[src/rtl/sfr_shadow_checker_pkg.sv]
// Shared types and helpers for the double-buffered SFR shadow checker.
package sfr_chk_pkg;

    localparam int APB_DATA_W = 32;

    typedef enum logic [1:0] {
        IDLE  = 2'd0,
        WAIT  = 2'd1,
        CHECK = 2'd2
    } chk_state_e;

    // Word index of a byte address relative to the bank base; range checks are left to the caller.
    function automatic logic [31:0] addr_to_idx(input logic [31:0] addr, input logic [31:0] base);
        logic [31:0] offset;
        offset = addr - base;
        return offset >> 2;
    endfunction

endpackage

[src/rtl/sfr_shadow_checker_reg_bank.sv]
// One checked SFR word: pending/active shadow pair and live-value compare.
module sfr_chk_reg_bank
    import sfr_chk_pkg::*;
#(
    parameter int DATA_W = 16
) (
    input  logic              i_CLK,
    input  logic              i_RST,
    input  logic              wr_en,
    input  logic [DATA_W-1:0] wr_data,
    input  logic              commit,
    input  logic [DATA_W-1:0] dut_val,
    input  logic              excluded,
    output logic [DATA_W-1:0] active,
    output logic              mism
);
    logic [DATA_W-1:0] pending;

    // commit reads the old pending, so a write on the commit edge belongs to the next frame
    always_ff @(posedge i_CLK or negedge i_RST) begin
        if (!i_RST) begin
            pending <= '0;
            active  <= '0;
        end else begin
            if (commit) active  <= pending;
            if (wr_en)  pending <= wr_data;
        end
    end

    assign mism = !excluded && (dut_val != active);

endmodule

[config.mk]
export PLATFORM = ihp-sg13g2
export DESIGN_NAME = sfr_chk_reg_bank
export DESIGN_NICKNAME = d
export VERILOG_FILES = /design/src/rtl/sfr_shadow_checker_pkg.sv /design/src/rtl/sfr_shadow_checker_reg_bank.sv
export SDC_FILE = /design/constraint.sdc
export NUM_CORES = 1
export LEC_CHECK = 0
export CAP_MARGIN = 20
export CORE_MARGIN = 17
export CORE_UTILIZATION = 40
export DETAILED_ROUTE_END_ITERATION = 7
export DONT_BUFFER_PORTS = 1
export PLACE_DENSITY = 0.67
export SYNTH_ARGS = -nofsm -noshare
export SYNTH_HDL_FRONTEND = slang
export SYNTH_SLANG_ARGS = --single-unit
export TNS_END_PERCENT = 10
[constraint.sdc]
create_clock -name i_CLK -period 0.8 [get_ports i_CLK]
set_input_delay 0.08 -clock i_CLK [delete_from_list [all_inputs] [get_ports i_CLK]]
set_output_delay 0.08 -clock i_CLK [all_outputs]
set_load 0.05 [all_outputs]
==> results of run 1 <==
## power groups by stage
| stage | logic [mW] | registers [mW] | clock network (mW) |
|---|---|---|---|
| floorplan | 0.227 | 2.68 | 0 |
| global placement | 0.516 | 2.47 | 0 |
| CTS | 0.582 | 2.46 | 0.916 |
| detailed placement | 0.518 | 2.48 | 0 |
| global route | 0.675 | 2.47 | 0.995 |
| finish | 0.631 | 2.46 | 0.903 |
## through the flow
| stage | util (%) | std cells | hold WS (ns) |
|---|---|---|---|
| after floorplan | - | 90 | 0.177 |
| after global placement | 43.8 | 102 | 0.196 |
| after detailed placement | 43.8 | 102 | 0.195 |
| after CTS | 51.7 | 136 | -0.0370 |
| after global routing | 53.6 | 141 | 0.0393 |
| final | 53.6 | 141 | 0.0585 |
## layout make-up
type                       instances  area share, %
timing repair buffer              39           16.3
multi-input combinational         54           27.9
sequential                        32           50.1
clock buffer                      16           5.69
## registers in the layout, indices dropped and copies added, names as in the netlist
signal / flops
active: 16
pending: 16
## worst min-delay path by stage
stage | cells after the start | endpoint
2_1_floorplan | 0 | pending[0]
3_3_place_gp | 0 | pending[0]
3_5_place_dp | 0 | pending[4]
4_1_cts | 0 | pending[13]
5_1_grt | 1 | active[13]
6_report | 1 | active[13]
## synth_stat cells
| cell | n |
|---|---|
| mux2_2 | 1 |
| buf_4 | 4 |
| nor4_1 | 1 |
| nand4_1 | 4 |
| mux2_1 | 31 |
| nor2_1 | 1 |
| xnor2_1 | 16 |
| dfrbpq_1 | 32 |
## repair_timing
| action | CTS | global route |
|---|---|---|
| hold buffers | 18 | 5 |
| pin swaps | 1 | 1 |
| hold endpoints to repair | 48 | 55 |
| setup endpoints to repair | 1 | 1 |
## routing by layer
layer   vias up  share of wire [%]  global-route usage, %
Metal3        2                 44                   8.46
Metal5        -                  0                      0
Metal1      442                  -                      -
Metal2      349                 56                   14.0
Metal4        0               0.45                      0
## cells by family (layout without fill, tap and decap cells)
logic type             count (synthesis)  after routing  synth area share [%]
buffers and inverters                  4             55                  2.32
AND/OR/NAND/NOR                        6              6                  2.47
XOR/XNOR                              16             16                  9.28
multiplexers                          32             32                  23.3
flip-flops                            32             32                  62.7
## worst max-delay path: stages (launching register included)
cell      delay, ns
dfrbpq_2       0.19
xnor2_1        0.09
nand4_1        0.15
nor4_2         0.20
nor2_2         0.16
==> flow_summary.ini, run 1 <==
[status]
violations = max-fanout violations, negative setup slack
status = finished, violations left

[sta]
maxSlewViolCount = 0
period_needed_ns = 1.10
setup_tns_ns = -0.943
fmax_mhz = 912
setup_viol = 15
finalWorstSetupSlack_ns = -0.297
rsz0062_at_grt = yes
fanout_violations = 3
finalClockSkew_ns = 0.00427
period_share_pct = 137
worst_slew_pin_slew_ns = 0.413
slew_headroom_pct = 83.5
final_hold_viol_count = 0

[clock_tree]
clkTransAtPathRegs_ns = 0.04
root_buffer = buf_4
post-cts-setup-buffer-count = 0
cts_buffers = 9
htreeDepth = 3
cts_tree = done
clock-sinks = 32
clk-insertion-delay-late_ns = 0.22
cts_resized = 0
clockBufferDepth = 2

[synthesis]
ys_seq_area_share_pct = 62.7
synthCells = 90
syn_avg_cell_area_um2 = 27.8
synth_area_mm2 = 0.00250
synth_nets = 127
synth_cell_types = 8
yosysWarnings = 1
yosys.area.top_type_share_pct = 62.7
ys_ff_latch = 32
yosysTopAreaCell = dfrbpq_1
synth_area_leaders = dfrbpq_1, mux2_1, xnor2_1

[global_route]
antenna_found_initial = 0
grt_pass1_wl_mm = 6.81
track_usage_pct = 5.44
grt-ovfl-total = 0
grt_pass1_vias = 883
grt_max_degree = 33

[floorplanning]
num_rows = 20
pin_count = 54
die_area_mm2 = 0.0128
tapCellCount = 0
core_area_mm2 = 0.00595
die_h_um = 113
start_util_pct = 42.0
die_x_um = 113

[place]
dp_hpwl_mm = 3.42
place_worst_setup_slack_ns = -0.0655
place_area_mm2 = 0.00260
gp_congestion = 0.524
port_buffers = 0

[setup_path]
startpoint_type = flop
rr_endpoint = active[12]
crit_end = mism
path_class = flop to output port
r2r_cells = 2
reg2reg_slack_ns = 0.10
cp-end-kind = output port
r2r_start = active[12]
arrival_ns = 1.02
cp_max_fo = 2
cp-startpoint = active[15]
cp.required_ns = 0.72

[power]
p_per_area_mw_per_mm2 = 1250
pwr-share-comb_pct = 15.8
power.share.sequential_pct = 61.6
switching_power_uw = 824
p_total_mw = 3.99
p_clk_share_pct = 22.6
p_int_mw = 3.17
power.leakage_nw = 200
vdd_drop_max_mv = 27.4
switching_share_pct = 20.6

[layout]
final_cell_mix = mux2_1, buf_1, dlygate4sd3_1
diodes = 0
final_common_cell = mux2_1
area.growth.synth_to_final_pct = 27.5
multi_input_comb_area_um2 = 891
nets = 173
seq_area_mm2 = 0.00160
n_fill_cell = 303
drive_gt1_share_pct = 20.6
fin_area_mm2 = 0.00319

[detailed_routing]
routed-wl-metal4_um = 22
wl_per_cell_um = 34.9
num_vias = 793
post_drt_via_cell_ratio = 5.62
drt-metal2-wl_mm = 2.75
wirelength_mm = 4.93
firstDrtPassIters = 4
drt_iter0_drc = 28
wl_metal3_mm = 2.15
drc = 0
ant_nets = 0

[run]
maxCapViolations = 0

[worst_hold_path]
hold_class = input pin to asynchronous set/reset pin
Note: power is estimated with default switching activity, not from simulation.
==> inputs of run 2 (changes only) <==
Settings changed: CORE_MARGIN 17 to 22, SETUP_SLACK_MARGIN set to 0.2.
==> run 2 against run 1 <==
The run ends with negative hold slack, negative setup slack unresolved; register-to-register slack about the same; non-clock buffer count decreased by 1; total power increased by 3.0%; combinational power increased by 18%; first-iteration DRC count decreased by 18%; cell count decreased by 1.4%; critical path depth unchanged; design area increased by 4.9%; worst setup slack got worse by 0.023 ns; die area increased by 18%; sequential power about the same; sequential share of layout area decreased by 2.3 points.
==> flow_summary.ini, run 2 (synthesis gave the netlist of run 1 again) <==
[status]
status = finished, violations left
violations = negative hold slack, negative setup slack

[clock_tree]
post-cts-setup-buffer-count = 0
htreeDepth = 3
root_buffer = buf_4
clkTransAtPathRegs_ns = 0.04
clock-sinks = 32
clockBufferDepth = 2
cts_tree = done
clk-insertion-delay-late_ns = 0.22
cts_buffers = 9

[detailed_routing]
post_drt_via_cell_ratio = 6.01
wirelength_mm = 5.48
ant_nets = 0
num_vias = 836
drt-metal2-wl_mm = 3.26
drt_iter0_drc = 23
wl_metal3_mm = 2.21
firstDrtPassIters = 4
wl_per_cell_um = 39.4
routed-wl-metal4_um = 4
drc = 0

[setup_path]
critPathMaxStageDelay_ns = 0.21
cpLargestDelayFamily = simple AND/OR/NAND/NOR gates
reg2reg_slack_ns = 0.10
rr_endpoint = active[12]
arrival_ns = 1.04
cp_max_fo = 2
r2r_cells = 2
path_depth = 4
cp-end-kind = output port
worst-path-buf-inv = 0
r2r_start = active[12]
crit_end = mism
cp.required_ns = 0.72
slowest_stage = dfrbpq_2
cp-startpoint = active[1]
path_class = flop to output port
startpoint_type = flop
cp_cell_sequence = xnor2_1 > nand4_1 > nor4_2 > nor2_2

[layout]
nets = 172
multi_input_comb_area_um2 = 891
final_cell_mix = mux2_1, dlygate4sd3_1, xnor2_1, dfrbpq_2, dfrbpq_1
drive_gt1_share_pct = 30.9
reg_top3 = active: 16 flops, pending: 16 flops
finish.utilization_pct = 56.2
area.growth.synth_to_final_pct = 33.7
diodes = 0
final_cells = 139
seq_area_mm2 = 0.00160
n_fill_cell = 302
final_common_cell = mux2_1

[floorplanning]
tapCellCount = 0
die_area_mm2 = 0.0152
die_h_um = 123
die_x_um = 123
core_area_mm2 = 0.00595
start_util_pct = 42.0
pin_count = 54
num_rows = 20

[sta]
worst_slew_pin_slew_ns = 0.242
fmax_mhz = 893
worst_hold_slack_ns = -0.0462
setup_viol = 1
rsz0062_at_grt = yes
period_share_pct = 140
slew_headroom_pct = 90.3
final_hold_viol_count = 32
maxSlewViolCount = 0
fanout_violations = 0
finalClockSkew_ns = 0.00514
period_needed_ns = 1.12
finalWorstSetupSlack_ns = -0.320

[place]
port_buffers = 0
dp_hpwl_mm = 3.75
place_inst = 102
gp_congestion = 0.569

[global_route]
antenna_found_initial = 0
grt_pass1_vias = 956
grt_max_degree = 33
grt_pass1_wl_mm = 7.65
track_usage_pct = 5.07
grt-ovfl-total = 0

[power]
vdd_drop_max_mv = 9.44
p_per_area_mw_per_mm2 = 1230
power.leakage_nw = 194
p_total_mw = 4.11

[run]
maxCapViolations = 0

[worst_hold_path]
hold_class = input pin to asynchronous set/reset pin
-- run 2: how the worst min path moves through the flow --
stage               slack [ns]  cells after the start   from         end
floorplan                 0.18                      0  i_RST  pending[0]
global placement          0.20                      0  i_RST  pending[4]
detailed placement        0.19                      0  i_RST  pending[4]
CTS                      -0.04                      0  i_RST  pending[4]
global route             -0.06                      0  i_RST  pending[4]
finish                   -0.05                      0  i_RST   active[1]
-- run 2: metal layers --
metal	up-vias	share of wire, %	global-route usage [%]
Metal5	-	0	0
Metal4	0	0.073	0
Metal3	2	40	7.82
Metal2	397	60	13.1
Metal1	437	-	-
-- run 2: through the flow --
step | area [um^2] | worst slack [ns] | TNS, ns
CTS | 3160 | -0.318 | -0.318
global placement | 2600 | -0.0544 | -0.0544
finish | 3350 | -0.320 | -0.320
global route | 3350 | -0.402 | -0.402
detailed placement | 2600 | -0.0924 | -0.0924
floorplan | 2550 | -0.0859 | -0.0859
-- run 2: area by class of cell --
cell class / instances / area share (%)
clock buffers: 15 / 5.21
flip-flops and latches: 32 / 47.7
repair buffers: 38 / 20.4
multi-input cells: 54 / 26.6
-- run 2: power by group --
| group | internal, mW | total (mW) | switching (mW) |
|---|---|---|---|
| clock network | 0.495 | 0.884 | 0.390 |
| logic | 0.406 | 0.746 | 0.340 |
| registers | 2.39 | 2.48 | 0.0907 |
-- run 2: repair_timing --
action                                  4_1_cts  5_1_grt
hold buffers                                 19        3
pin swaps                                     4        7
endpoints found under the setup margin       33       26
hold endpoints to repair                     49       48
resized for setup                            17       24
==> inputs of run 3 (changes only) <==
Settings changed: CORE_UTILIZATION 40 to 54, CTS_CLUSTER_DIAMETER set to 200, PLACE_DENSITY 0.67 to 0.84.
==> run 3 against run 2 <==
The run still ends with negative hold slack, negative setup slack unresolved; count of clock-buffer cells in the layout unchanged; routed wire length down 12%; worst setup slack worse by 0.00082 ns; register-to-register slack better by 0.11 ns; utilization up 19 points; critical endpoint unchanged.
==> flow_summary.ini, run 3 (synthesis gave the netlist of run 1 again) <==
[status]
status = finished, violations left
violations = negative hold slack, negative setup slack

[worst_hold_path]
hold_class = input pin to asynchronous set/reset pin

[setup_path]
cp.required_ns = 0.72
r2r_cells = 3
cp_max_fo = 2
r2r_start = active[11]
cp_cell_sequence = xnor2_1 > nand4_1 > nor4_2 > nor2_2
arrival_ns = 1.04
reg2reg_slack_ns = 0.21
startpoint_type = flop
path_class = flop to output port
cpLargestDelayFamily = simple AND/OR/NAND/NOR gates
worst-path-buf-inv = 0
critPathMaxStageDelay_ns = 0.21
rr_endpoint = active[11]
slowest_stage = dfrbpq_2
cp-end-kind = output port

[floorplanning]
die_h_um = 112
tapCellCount = 0
die_x_um = 112
start_util_pct = 57.5
die_area_mm2 = 0.0126
pin_count = 54
core_area_mm2 = 0.00435
num_rows = 17

[clock_tree]
cts_tree = done
root_buffer = buf_2
clk-insertion-delay-late_ns = 0.23
holdBufCountCts = 16
clkTransAtPathRegs_ns = 0.06
cts_buffers = 9
clock-sinks = 32
clockBufferDepth = 2
htreeDepth = 3

[global_route]
grt_pass1_vias = 889
grt_max_degree = 33
antenna_found_initial = 0
grt_pass1_wl_mm = 7.05
grt-ovfl-total = 0
track_usage_pct = 5.63

[detailed_routing]
drt-metal2-wl_mm = 2.86
num_vias = 770
wl_per_cell_um = 35.6
firstDrtPassIters = 4
routed-wl-metal4_um = 18
wl_metal3_mm = 1.93
ant_nets = 0
drc = 0
wirelength_mm = 4.81
drt_iter0_drc = 33
post_drt_via_cell_ratio = 5.70
top_layer_used = Metal4

[power]
p_clk_share_pct = 17.0
p_int_mw = 3.12
pwr-share-comb_pct = 19.3
vdd_drop_max_mv = 11.7
switching_power_uw = 776
switching_share_pct = 19.9
p_per_area_mw_per_mm2 = 1190
power.leakage_nw = 99.9
power.share.sequential_pct = 63.6

[layout]
final_cell_mix = mux2_1, xnor2_1, dfrbpq_2, dlygate4sd3_1, dfrbpq_1
finish.utilization_pct = 75.0
diodes = 0
final_common_cell = mux2_1
area.growth.synth_to_final_pct = 30.3
reg_top3 = active: 16 flops, pending: 16 flops
nets = 168
drive_gt1_share_pct = 34.1

[sta]
period_needed_ns = 1.12
finalWorstSetupSlack_ns = -0.321
setup_viol = 1
final_hold_viol_count = 59
fmax_mhz = 892
maxSlewViolCount = 0
worst_slew_pin_slew_ns = 0.241
period_share_pct = 140
finalClockSkew_ns = 0.00638
worst_hold_slack_ns = -0.0596
slew_headroom_pct = 90.4
rsz0062_at_grt = yes
fanout_violations = 0

[place]
port_buffers = 0
gp_congestion = 0.536
dp_hpwl_mm = 3.55
place_worst_setup_slack_ns = -0.108

[run]
maxCapViolations = 0
[run 3: changes by cell type in the layout (fill, tap and decap cells not counted)]
cell and delta:
buf_2 +11, dlygate4sd3_1 -6, buf_1 -1, buf_4 -12
buf_8 +4
[run 3: how the worst max path moves through the flow]
| stage | cells past startpoint | slack, ns | start | end |
|---|---|---|---|---|
| 2_1_floorplan | 4 | -0.09 | active[0] | mism |
| 3_3_place_gp | 4 | -0.07 | active[8] | mism |
| 3_5_place_dp | 4 | -0.11 | active[2] | mism |
| 4_1_cts | 4 | -0.36 | active[11] | mism |
| 5_1_grt | 4 | -0.42 | active[5] | mism |
| 6_report | 4 | -0.32 | active[5] | mism |
[run 3: power groups by stage]
stage / clock, mW / combinational [mW] / sequential, mW
2_1_floorplan: 0 / 0.227 / 2.68
3_3_place_gp: 0 / 0.509 / 2.47
3_5_place_dp: 0 / 0.516 / 2.48
4_1_cts: 0.677 / 0.749 / 2.47
5_1_grt: 0.730 / 0.794 / 2.49
6_report: 0.663 / 0.753 / 2.48
[run 3: through the flow]
step                hold WS, ns  cells  total power, mW  setup TNS [ns]  area (um^2)
global placement          0.195    102             2.98         -0.0741         2600
floorplan                 0.177     90             2.90         -0.0859         2550
global route            -0.0805    135             4.01          -0.424         3260
detailed placement        0.190    102             3.00          -0.108         2600
finish                  -0.0596    135             3.89          -0.321         3260
CTS                     -0.0528    135             3.90          -0.358         3250
[run 3: final cells by class]
class / instances / area [um^2]
Sequential cell: 32 / 1600
Multi-Input combinational cell: 54 / 891
Clock buffer: 15 / 125
Fill cell: 168 / 1090
Timing Repair Buffer: 34 / 648
[run 3: timing repair]
| item | 4_1_cts | 5_1_grt |
|---|---|---|
| hold endpoints to repair | 63 | 64 |
| pin swaps | 4 | 1 |
| setup endpoints to repair | 33 | 19 |
| setup buffers | 2 | 0 |
| resized for setup | 46 | 3 |
[run 3: worst reg2reg max path, stage delays in order (launching register included)]
cell      delay, ns
dfrbpq_2       0.20
buf_2          0.08
buf_8          0.09
mux2_1         0.11
[run 3: layer usage]
| metal | vias up | track usage (%) |
|---|---|---|
| Metal5 | - | 0 |
| Metal4 | 0 | 0 |
| Metal3 | 2 | 8.13 |
| Metal1 | 427 | - |
| Metal2 | 341 | 15.3 |
